[src/rtl/serial_to_parallel.sv]
// MSB-first serial-to-parallel deserializer with a small circular output buffer.
// Truncated bursts raise frame_err; words arriving at a full buffer raise overflow.
module serial_to_parallel #(
    parameter int WIDTH = 8,
    parameter int DEPTH = 2
) (
    input  logic                         clk,
    input  logic                         rst,
    input  logic                         din_valid,
    input  logic                         din_serial,
    output logic [WIDTH-1:0]             dout_parallel,
    output logic                         dout_valid,
    input  logic                         dout_ready,
    output logic                         frame_err,
    output logic                         overflow,
    output logic [$clog2(DEPTH+1)-1:0]   level
);

    localparam int LVL_W = $clog2(DEPTH + 1);
    localparam int PTR_W = (DEPTH > 1) ? $clog2(DEPTH) : 1;
    localparam int CNT_W = $clog2(WIDTH);

    typedef enum logic {IDLE, SHIFT} state_t;

    state_t               state, state_next;
    logic [CNT_W-1:0]     count, count_next;
    logic [WIDTH-1:0]     shreg, shreg_next;
    logic [WIDTH-1:0]     word;
    logic                 word_done;
    logic                 frame_next;

    logic [WIDTH-1:0]     mem [DEPTH];
    logic [PTR_W-1:0]     wr_ptr, rd_ptr, wr_next, rd_next;
    logic [LVL_W-1:0]     level_next;
    logic [WIDTH-1:0]     head_next;
    logic                 pop, push, drop, full;

    function automatic logic [PTR_W-1:0] ptr_inc(input logic [PTR_W-1:0] p);
        return (p == PTR_W'(DEPTH - 1)) ? '0 : p + 1'b1;
    endfunction

    assign word = {shreg[WIDTH-2:0], din_serial};

    always_comb begin
        state_next = state;
        count_next = count;
        shreg_next = shreg;
        word_done  = 1'b0;
        frame_next = 1'b0;
        case (state)
            IDLE: begin
                if (din_valid) begin
                    shreg_next = word;
                    count_next = CNT_W'(1);
                    state_next = SHIFT;
                end
            end
            SHIFT: begin
                if (din_valid) begin
                    shreg_next = word;
                    if (count == CNT_W'(WIDTH - 1)) begin
                        word_done  = 1'b1;
                        count_next = '0;
                        state_next = IDLE;
                    end else begin
                        count_next = count + 1'b1;
                    end
                end else begin
                    count_next = '0;
                    frame_next = 1'b1;
                    state_next = IDLE;
                end
            end
            default: state_next = IDLE;
        endcase
    end

    // A simultaneous pop frees the slot, so a completing word is never dropped then.
    always_comb begin
        pop        = dout_valid && dout_ready;
        full       = (level == LVL_W'(DEPTH));
        push       = word_done && (!full || pop);
        drop       = word_done && !push;
        rd_next    = pop  ? ptr_inc(rd_ptr) : rd_ptr;
        wr_next    = push ? ptr_inc(wr_ptr) : wr_ptr;
        level_next = level;
        if (push && !pop) begin
            level_next = level + 1'b1;
        end else if (pop && !push) begin
            level_next = level - 1'b1;
        end
        head_next = (push && (wr_ptr == rd_next)) ? word : mem[rd_next];
    end

    always_ff @(posedge clk or posedge rst) begin
        if (rst) begin
            state         <= IDLE;
            count         <= '0;
            shreg         <= '0;
            wr_ptr        <= '0;
            rd_ptr        <= '0;
            level         <= '0;
            dout_valid    <= 1'b0;
            dout_parallel <= '0;
            frame_err     <= 1'b0;
            overflow      <= 1'b0;
        end else begin
            state      <= state_next;
            count      <= count_next;
            shreg      <= shreg_next;
            wr_ptr     <= wr_next;
            rd_ptr     <= rd_next;
            level      <= level_next;
            dout_valid <= (level_next != '0);
            if (level_next != '0) begin
                dout_parallel <= head_next;
            end
            frame_err  <= frame_next;
            overflow   <= drop;
        end
    end

    // Storage needs no reset: occupancy and pointers define which entries are live.
    always_ff @(posedge clk) begin
        if (push) begin
            mem[wr_ptr] <= word;
        end
    end

endmodule

[config.mk]
export PLATFORM = ihp-sg13g2
export DESIGN_NAME = serial_to_parallel
export DESIGN_NICKNAME = d
export VERILOG_FILES = /design/src/rtl/serial_to_parallel.sv
export SDC_FILE = /design/constraint.sdc
export NUM_CORES = 1
export LEC_CHECK = 0
export BUFFER_PORTS_ARGS = -buffer_cell sg13g2_buf_2
export CORE_ASPECT_RATIO = 0.7
export CORE_MARGIN = 20
export CORE_UTILIZATION = 50
export DETAILED_ROUTE_END_ITERATION = 16
export PLACE_DENSITY = 0.74
export RECOVER_POWER = 25
export SLEW_MARGIN = 40
export SYNTH_ARGS = -nofsm -noshare
export SYNTH_HDL_FRONTEND = slang
export SYNTH_SLANG_ARGS = --single-unit
[constraint.sdc]
create_clock -name clk -period 1.24 [get_ports clk]
set_input_delay 0 -clock clk [delete_from_list [all_inputs] [get_ports clk]]
set_output_delay 0 -clock clk [all_outputs]
set_load 0.005 [all_outputs]
==> key figures, run 1 <==
Outcome
  – Status: finished clean

Clocking
  – Root buf cell: buf_4
  – Num CTS Buffers: 9
  – CTS tree: done
  – Clock slew at reported path FFs: approximately 0.04 ns
  – Clock Sinks: 42
  – Worst-Skew Late Latency: between 0.2 and 0.25 ns
  – Clk buf depth: 2
  – H-tree lvl count: 3

STA
  – Fmax: between 800 and 900 MHz
  – Measured slew at the worst slew-check pin: 0.244 ns
  – RSZ-0062 raised after global routing: yes
  – # setup viols final: 0
  – Final Hold Vio Count: 0
  – Max Slew Vio Count: 0
  – Max-fanout violation count: 0
  – Period utilisation layout: roughly 100%
  – Slew HR: ~90%
  – Final Worst Setup Slack: 0.00272 ns
  – Minimum clock period: around 1.2 ns
  – Clock Skews: between 0.004 and 0.005 ns

Place
  – Dpl hpwl: ~3900 um
  – PortBufs: 17
  – Dpl cell area: approximately 3800 um2
  – DP Worst Slack: -0.0679 ns
  – RePlAce Congestion: ~0.46

Cells and area
  – Ant. Diodes: 0
  – Share of cells above drive strength 1: 18.8%
  – Design area: between 4000 and 5000 um2
  – Syn-to-layout area delta: 18.0%
  – Layout net count: 208

Synth
  – Cell Area, Synth: between 3000 and 4000 um2
  – Yosys reg bits: 42
  – Yosys top cell area share: between 50% and 60%
  – Register area share after synthesis: roughly 60%
  – Post-synth cell types: 22
  – Syn Area/Cell: roughly 24 um2
  – Post-synth top area cell: dfrbpq_1
  – Synth Warn #: 1
  – Top area cells in the synthesized netlist: dfrbpq_1, mux2_1, nand2_1, buf_4, xnor2_1
  – Gate Count Post-Synth: 141

Floorplan
  – Rows: 17
  – TAP cells: 0
  – CORE AREA: 6320 um2
  – Die area: around 15000 um2
  – Initial Util: between 50% and 60%
  – Vert. Die Dim: about 110 um
  – Die Span X: about 140 um
  – I/O Pins: 18

Critical path
  – CP Launch Type: flip-flop
  – Crit path DAT: between 1 and 1.5 ns
  – Maximum fanout along the worst path: 8
  – Reg2Reg Depth: 7
  – Endpoint class of the critical path: flip-flop
  – CP Class: reg -> reg
  – WP data required: between 1 and 1.5 ns

Detailed routing
  – Pre-antenna DRT Iters: 4
  – Total Routed Length: about 5300 um
  – WL/cell: 25.8 um
  – Starting DRC count in detailed routing: a little over 50
  – Vias per std cell: roughly 5.8
  – DRC Markers: 0
  – DR vias: 1192
  – Post-route ant nets: 0

Power
  – Combinational share of power: between 10% and 20%
  – Clock share of power: between 15 and 20%
  – Sequential power share: a little under two thirds
  – Worst vdd ir: around 0.003 V
  – Leakage: roughly 170 nW
  – P_sw: between 0.6 and 0.7 mW
  – Power per cell area: around 840 nW/um2
  – Switch share: about 20%
  – Int Pwr: between 2 and 3 mW

GRT
  – First-pass GRT wire length: ~8400 um
  – Largest net degree at the start of global routing: 9
  – Congestion Overflow GR: 0
  – Vias in the first global route: about 1200
  – Initial antenna violation count: 0
  – Global Route Usage Sum: 5.10%

Job
  – Number of max-cap violations: 0

Hold path
  – Hold Crit Class: in -> reg
  – Hold path cells: 3
final timing paths:
| path | slack [ns] | end | from |
|---|---|---|---|
| max in group asynchronous | 0.85 | overflow | rst |
| min in group asynchronous | 0.08 | shreg[5] | rst |
| setup reg to reg | 0.003 | dout_parallel[6] | state |
| hold reg to reg | 0.32 | mem[0][2] | mem[0][2] |
| hold / removal | 0.07 | overflow | dout_ready |
| setup / recovery | 0.003 | dout_parallel[6] | state |
layer usage:
metal	share of wire (%)	routed length, um	global-route usage (%)	vias up
Metal1	-	-	-	643
Metal2	54	2870	12.3	531
Metal3	45	2380	8.55	18
Metal4	1.7	92	0	0
Metal5	0	0	0	-
flip-flops by register name, summed over array words and instances, names as in the netlist:
name           count
count              3
dout_parallel      8
dout_valid         1
frame_err          1
level              2
mem               16
overflow           1
rd_ptr             1
shreg              7
state              1
wr_ptr             1
kinds of logic after synthesis:
group	Yosys count	synth area share [%]
flip-flops	42	60.0
AND/OR/NAND/NOR	26	6.72
buffers and inverters	9	2.33
AO/OA/AOI/OAI	9	2.85
multiplexers	48	25.4
other	1	0.212
XOR/XNOR	6	2.54
synthesized netlist by cell type:
cell and instances:
nand2b_1 1, a21oi_2 2, buf_1 2, and4_2 1, nand2_2 2, a22oi_1 1, nand3_1 4, tiehi 1
nor2_1 5, xnor2_1 3, inv_1 4, and4_1 1, mux2_1 48, xor2_1 3, nand2_1 7, a21o_1 1
a21oi_1 1, o21ai_1 4, buf_4 3, or2_1 1, dfrbpq_1 42, nor2b_1 4
worst max-delay path, cell delays in order, from the launching register on:
cell and delay (ns):
dfrbpq_2 0.19, and4_2 0.21, nand3_1 0.12, mux2_1 0.14
o21ai_1 0.08, buf_2 0.11, buf_8 0.10, mux2_1 0.16
power groups by stage:
stage | clock, mW | combinational (mW) | sequential [mW]
2_1_floorplan | 0 | 0.432 | 2.15
3_3_place_gp | 0 | 0.593 | 2.17
3_5_place_dp | 0 | 0.607 | 2.18
4_1_cts | 0.597 | 0.628 | 2.16
5_1_grt | 0.651 | 0.703 | 2.17
6_report | 0.584 | 0.651 | 2.16
stage by stage:
| step | util (%) | power (mW) | std cells | hold WS (ns) | TNS [ns] |
|---|---|---|---|---|---|
| finish | 64.0 | 3.39 | 207 | 0.0651 | 0 |
| global route | 64.0 | 3.53 | 207 | 0.0596 | -0.403 |
| CTS | 63.6 | 3.38 | 206 | 0.0578 | -0.358 |
| detailed placement | 59.9 | 2.79 | 184 | 0.199 | -0.434 |
| global placement | 59.9 | 2.76 | 184 | 0.199 | -0.251 |
| floorplan | - | 2.58 | 156 | 0.129 | 0 |
layout make-up:
type / count / area [um2]
clock buffer: 9 / 131
clock inverter: 6 / 32.7
fill: 289 / 2280
inverter: 4 / 21.8
multi-input combinational: 89 / 1290
sequential: 42 / 2060
tie: 16 / 116
timing repair buffer: 41 / 396
what timing repair did:
action,4_1_cts,5_1_grt
endpoints found under the setup margin,15,25
hold endpoints to repair,4,0
resized for setup,1,3
setup buffers,5,3
hold buffers,2,0
pin swaps,3,3
layout by cell type, fill, tap and decap left out, types with 2 or more instances in the layout:
cell / netlist / routed
mux2_1: 48 / 48
dfrbpq_1: 42 / 40
buf_2: 0 / 18
buf_1: 2 / 17
tiehi: 1 / 16
buf_4: 3 / 11
inv_1: 4 / 10
nand2_1: 7 / 6
nor2_1: 5 / 5
nor2b_1: 4 / 4
o21ai_1: 4 / 4
nand3_1: 4 / 4
nand2_2: 2 / 3
xor2_1: 3 / 3
xnor2_1: 3 / 3
a21oi_2: 2 / 2
dfrbpq_2: 0 / 2
dlygate4sd3_1: 0 / 2
buf_8: 0 / 2
No activity file was read; power rests on OpenSTA's default activity.
==> inputs of run 2 (changes only) <==
Settings changed: CELL_PAD_IN_SITES_DETAIL_PLACEMENT from default to 0, CELL_PAD_IN_SITES_GLOBAL_PLACEMENT from default to 1, CORE_UTILIZATION 50 to 44, PLACE_DENSITY 0.74 to default, PLACE_DENSITY_LB_ADDON from default to 0.1.
==> key figures, run 2 (synthesized netlist as in run 1, its figures left out) <==
GRT
  – First-pass GRT wire length: 8500 um
  – Largest net degree at the start of global routing: 9
  – Global Route Usage Sum: approximately 4.8%
  – Congestion Overflow GR: 0
  – Initial antenna violation count: 0
  – Vias in the first global route: around 1400

Critical path
  – Crit Reg-Reg Endpoint: dout_parallel[0]
  – Crit path DAT: 1.35 ns
  – Maximum fanout along the worst path: 8
  – Reg2reg start: count[2]
  – Reg2Reg Depth: 6
  – Critical Path Start: count[2]
  – CP Launch Type: flip-flop
  – CP Capture Point: dout_parallel[0]
  – CP Class: reg -> reg
  – Endpoint class of the critical path: flip-flop
  – WP data required: 1.35 ns
  – Flop2flop setup slack: around 0.0010 ns

Cells and area
  – Commonest non-fill, non-tap cell in the layout: mux2_1
  – Ant. Diodes: 0
  – Final Non-Filler Cells: roughly 210
  – Syn-to-layout area delta: 18.8%
  – Most frequent cells in the layout: mux2_1, dfrbpq_1, buf_2
  – Share of cells above drive strength 1: a little under a fifth
  – Max FFs per register: 16
  – Largest regs: mem (16), dout_parallel (8), shreg (7)
  – Reg with most FFs: mem
  – Final core occ: between 50% and 60%
  – Layout net count: 210

Hold path
  – Hold Crit Class: in -> reg
  – Hold Startpoint: dout_ready

STA
  – Measured slew at the worst slew-check pin: approximately 0.25 ns
  – Max Slew Vio Count: 0
  – Period utilisation layout: between 90% and 100%
  – # setup viols final: 0
  – Clock Skews: roughly 0.0034 ns
  – Final Worst Setup Slack: between 0.001 and 0.0015 ns
  – Max-fanout violation count: 0
  – RSZ-0062 raised after global routing: yes
  – Slew HR: around 90%
  – Minimum clock period: ~1.2 ns
  – Fmax: approximately 810 MHz
  – Final Hold Vio Count: 0
  – TNS Setup: 0 ns

Power
  – Power per cell area: slightly above 800 nW/um2
  – Leakage: ~220 nW
  – PnR Total Power: about 3.4 mW
  – Worst vdd ir: around 0.0057 V

Detailed routing
  – WL/cell: between 20 and 25 um
  – DRC Markers: 0
  – Starting DRC count in detailed routing: 47
  – Total Routed Length: around 5200 um
  – DR vias: 1161
  – Pre-antenna DRT Iters: 3
  – Post-route ant nets: 0
  – Vias per std cell: 5.56

Place
  – Placed insts: between 150 and 200
  – PortBufs: 17
  – DP Worst Slack: roughly 0.01 ns
  – Dpl hpwl: roughly 3700 um
  – RePlAce Congestion: roughly 0.47

Clocking
  – Clk buf depth: 2
  – Clock slew at reported path FFs: 0.04 ns
  – CTS tree: done
  – Clock Sinks: 42
  – Worst-Skew Late Latency: roughly 0.23 ns
  – Num CTS Buffers: 9
  – Root buf cell: buf_4
  – H-tree lvl count: 3

Floorplan
  – TAP cells: 0
  – Initial Util: 48.0%
  – Die area: 16600 um2
  – Vert. Die Dim: around 110 um
  – Die Span X: between 100 and 150 um
  – CORE AREA: 7150 um2
  – I/O Pins: 18
  – Rows: 18

Job
  – Number of max-cap violations: 0

Outcome
  – Status: finished clean
run 2: report_power, final:
part           internal [mW]  switching [mW]
registers               2.04           0.106
clock network          0.281           0.313
logic                  0.369           0.258
total                   2.69           0.677
run 2: cell type report:
cell class                      count  area, um2
Multi-Input combinational cell     89       1290
Clock buffer                        9        131
Tie cell                           16        116
Clock inverter                      6       32.7
Fill cell                         370       3080
Sequential cell                    42       2060
Timing Repair Buffer               43        430
Inverter                            4       21.8
run 2: per-layer routing:
| metal | global-route usage (%) | vias up | wire length [um] | share of wire, % |
|---|---|---|---|---|
| Metal5 | 0 | - | 0 | 0 |
| Metal4 | 0 | 0 | 41 | 0.79 |
| Metal3 | 8.24 | 5 | 2490 | 48 |
| Metal2 | 11.2 | 513 | 2660 | 51 |
| Metal1 | - | 643 | - | - |
run 2: worst min path at each step:
stage / end / slack [ns] / depth (start not counted)
after global routing: overflow / 0.03 / 3
after detailed placement: overflow / 0.19 / 2
after floorplan: mem[0][0] / 0.13 / 1
after global placement: overflow / 0.20 / 2
after CTS: level[1] / 0.07 / 4
final: overflow / 0.05 / 3
run 2: repair_timing:
action	CTS	global route
gates cloned	0	0
setup endpoints to repair	2	24
hold buffers	2	0
gates resized for setup	1	1
setup buffers	2	4
pin swaps	3	2
endpoints found under the hold margin	4	0
run 2: critical path, cell delays in order (launching register included):
cell and delay, ns:
dfrbpq_2 0.19, and4_2 0.21, nand3_1 0.09, mux2_1 0.13, o21ai_1 0.18, buf_8 0.15, mux2_1 0.16
run 2: through the flow:
step	hold WS (ns)	instance area, um2
floorplan	0.129	3540
global placement	0.203	3820
detailed placement	0.194	3820
CTS	0.0715	4030
global route	0.0320	4080
finish	0.0480	4080
==> inputs of run 3 (changes only) <==
Settings changed: CELL_PAD_IN_SITES_DETAIL_PLACEMENT 0 to 2, CELL_PAD_IN_SITES_GLOBAL_PLACEMENT 1 to 2, CORE_UTILIZATION 44 to 39.
==> key figures, run 3 (synthesized netlist as in run 1, its figures left out) <==
Floorplan
  – Initial Util: between 40% and 50%
  – Vert. Die Dim: ~120 um
  – CORE AREA: between 8000 and 9000 um2
  – I/O Pins: 18
  – Rows: 20
  – Die Span X: 152 um
  – Die area: 18000 um2
  – TAP cells: 0

Critical path
  – Endpoint class of the critical path: flip-flop
  – Reg2Reg Depth: 7
  – Worst path most repeated cell: mux2_1
  – CP bufs+invs: 2
  – Reg2reg start: count[2]
  – Crit path DAT: 1.39 ns
  – WP data required: ~1.4 ns
  – Flop2flop setup slack: -0.04 ns
  – CP max stage delay: between 0.2 and 0.25 ns
  – Worst path depth: 7
  – Crit Reg-Reg Endpoint: dout_parallel[5]
  – CP cell instances: and4_2, nand3_1, mux2_1, o21ai_1, buf_1, buf_2, mux2_1
  – CP Launch Type: flip-flop
  – Crit-path slowest cell: and4_2
  – CP Class: reg -> reg
  – CP top delay family: simple AND/OR/NAND/NOR gates
  – Maximum fanout along the worst path: 4

Power
  – Combinational share of power: a little under a fifth
  – Switch share: 20.3%
  – Int Pwr: approximately 2.7 mW
  – Clock share of power: between 10% and 20%
  – P_sw: a little under 0.7 mW
  – Worst vdd ir: approximately 0.008 V
  – Leakage: roughly 290 nW
  – Power per cell area: roughly 820 nW/um2
  – Sequential power share: 64.2%
  – PnR Total Power: approximately 3.4 mW

Hold path
  – Hold Crit Class: in -> async

Detailed routing
  – Vias per std cell: about 5.6
  – Total Routed Length: 5980 um
  – DRC Markers: 0
  – Starting DRC count in detailed routing: 22
  – Pre-antenna DRT Iters: 3
  – DR vias: ~1200
  – WL/cell: roughly 28 um
  – Post-route ant nets: 0

Cells and area
  – Area of the multi-input gates: about 1300 um2
  – Syn-to-layout area delta: 18.9%
  – Max FFs per register: 16
  – Reg with most FFs: mem
  – Largest regs: mem (16), dout_parallel (8), shreg (7)
  – Share of cells above drive strength 1: about 20%
  – Layout net count: about 210
  – Most frequent cells in the layout: mux2_1, dfrbpq_1, buf_2
  – Commonest non-fill, non-tap cell in the layout: mux2_1
  – Ant. Diodes: 0
  – Layout fillers: a little over 500
  – Register Area: 2060 um2

Clocking
  – CTS tree: done
  – Clock slew at reported path FFs: approximately 0.04 ns
  – H-tree lvl count: 3
  – Num CTS Buffers: 9
  – Root buf cell: buf_4
  – Worst-Skew Late Latency: ~0.23 ns
  – Clk buf depth: 2
  – Clock Sinks: 42

GRT
  – Congestion Overflow GR: 0
  – Initial antenna violation count: 0
  – Vias in the first global route: around 1400
  – Global Route Usage Sum: under 10%
  – Largest net degree at the start of global routing: 9
  – First-pass GRT wire length: 9580 um

STA
  – Minimum clock period: 1.28 ns
  – RSZ-0062 raised after global routing: yes
  – Clock Skews: between 0.002 and 0.003 ns
  – Slew HR: between 90 and 100%
  – Final Worst Setup Slack: -0.0370 ns
  – Final Hold Vio Count: 0
  – WHS: approximately 0.14 ns
  – Period utilisation layout: 103%
  – # setup viols final: 8
  – Max Slew Vio Count: 0
  – Fmax: 783 MHz
  – Measured slew at the worst slew-check pin: approximately 0.21 ns
  – Max-fanout violation count: 0

Outcome
  – Status: finished, violations left
  – Violated checks: negative setup slack

Place
  – RePlAce Congestion: 0.496
  – PortBufs: 17
  – Dpl hpwl: about 4600 um

Job
  – Number of max-cap violations: 0
-- run 3: cell count changes in the layout (fill, tap and decap cells not counted), sizes merged --
cell,delta
buf,+2
-- run 3: layer usage --
layer,GRT usage (%),wire [um],vias to the layer above
Metal1,-,-,641
Metal2,12.6,3420,536
Metal3,7.51,2560,0
Metal4,0,0,0
Metal5,0,0,-
-- run 3: through the flow --
stage	utilization (%)	worst slack, ns	cells	setup TNS [ns]	cell area, um2
2_1_floorplan	-	0.0477	156	0	3540
3_3_place_gp	45.5	-0.0319	189	-0.154	3840
3_5_place_dp	45.5	-0.0853	189	-0.479	3840
4_1_cts	48.1	-0.0656	208	-0.408	4070
5_1_grt	48.2	-0.111	211	-0.813	4080
6_report	48.2	-0.0370	211	-0.256	4080
-- run 3: worst reg2reg max path, delay by kind of cell (launching register included) --
| kind | cells | stage delay [ns] |
|---|---|---|
| DFF | 1 | 0.19 |
| AOI/OAI and AO/OA | 1 | 0.14 |
| muxes | 2 | 0.31 |
| buffers and inverters | 2 | 0.18 |
| and+or+nand+nor | 2 | 0.33 |
-- run 3: layout make-up --
cell class	instances	share of cell area (%)
repair buffers	45	10.4
clock inverters	6	0.801
clock buffers	9	3.20
tie cells	16	2.85
flip-flops and latches	42	50.5
inverters	4	0.534
multi-input cells	89	31.7
-- run 3: how the worst max path moves through the flow --
stage,startpoint,end
2_1_floorplan,count[0],dout_parallel[0]
3_3_place_gp,count[1],dout_parallel[1]
3_5_place_dp,count[0],dout_parallel[3]
4_1_cts,count[2],dout_parallel[1]
5_1_grt,count[2],dout_parallel[1]
6_report,count[2],dout_parallel[5]
-- run 3: repair_timing --
item / in CTS / in global routing
resized for setup: 4 / 3
endpoints found under the hold margin: 4 / 0
hold buffers: 2 / 0
pin swaps: 3 / 2
setup buffers: 2 / 3
setup endpoints to repair: 8 / 24
-- run 3: power by group through the flow --
stage	combinational [mW]	sequential (mW)	clock, mW
4_1_cts	0.615	2.16	0.617
3_3_place_gp	0.583	2.18	0
6_report	0.614	2.16	0.590
3_5_place_dp	0.599	2.19	0
5_1_grt	0.662	2.18	0.658
2_1_floorplan	0.432	2.15	0
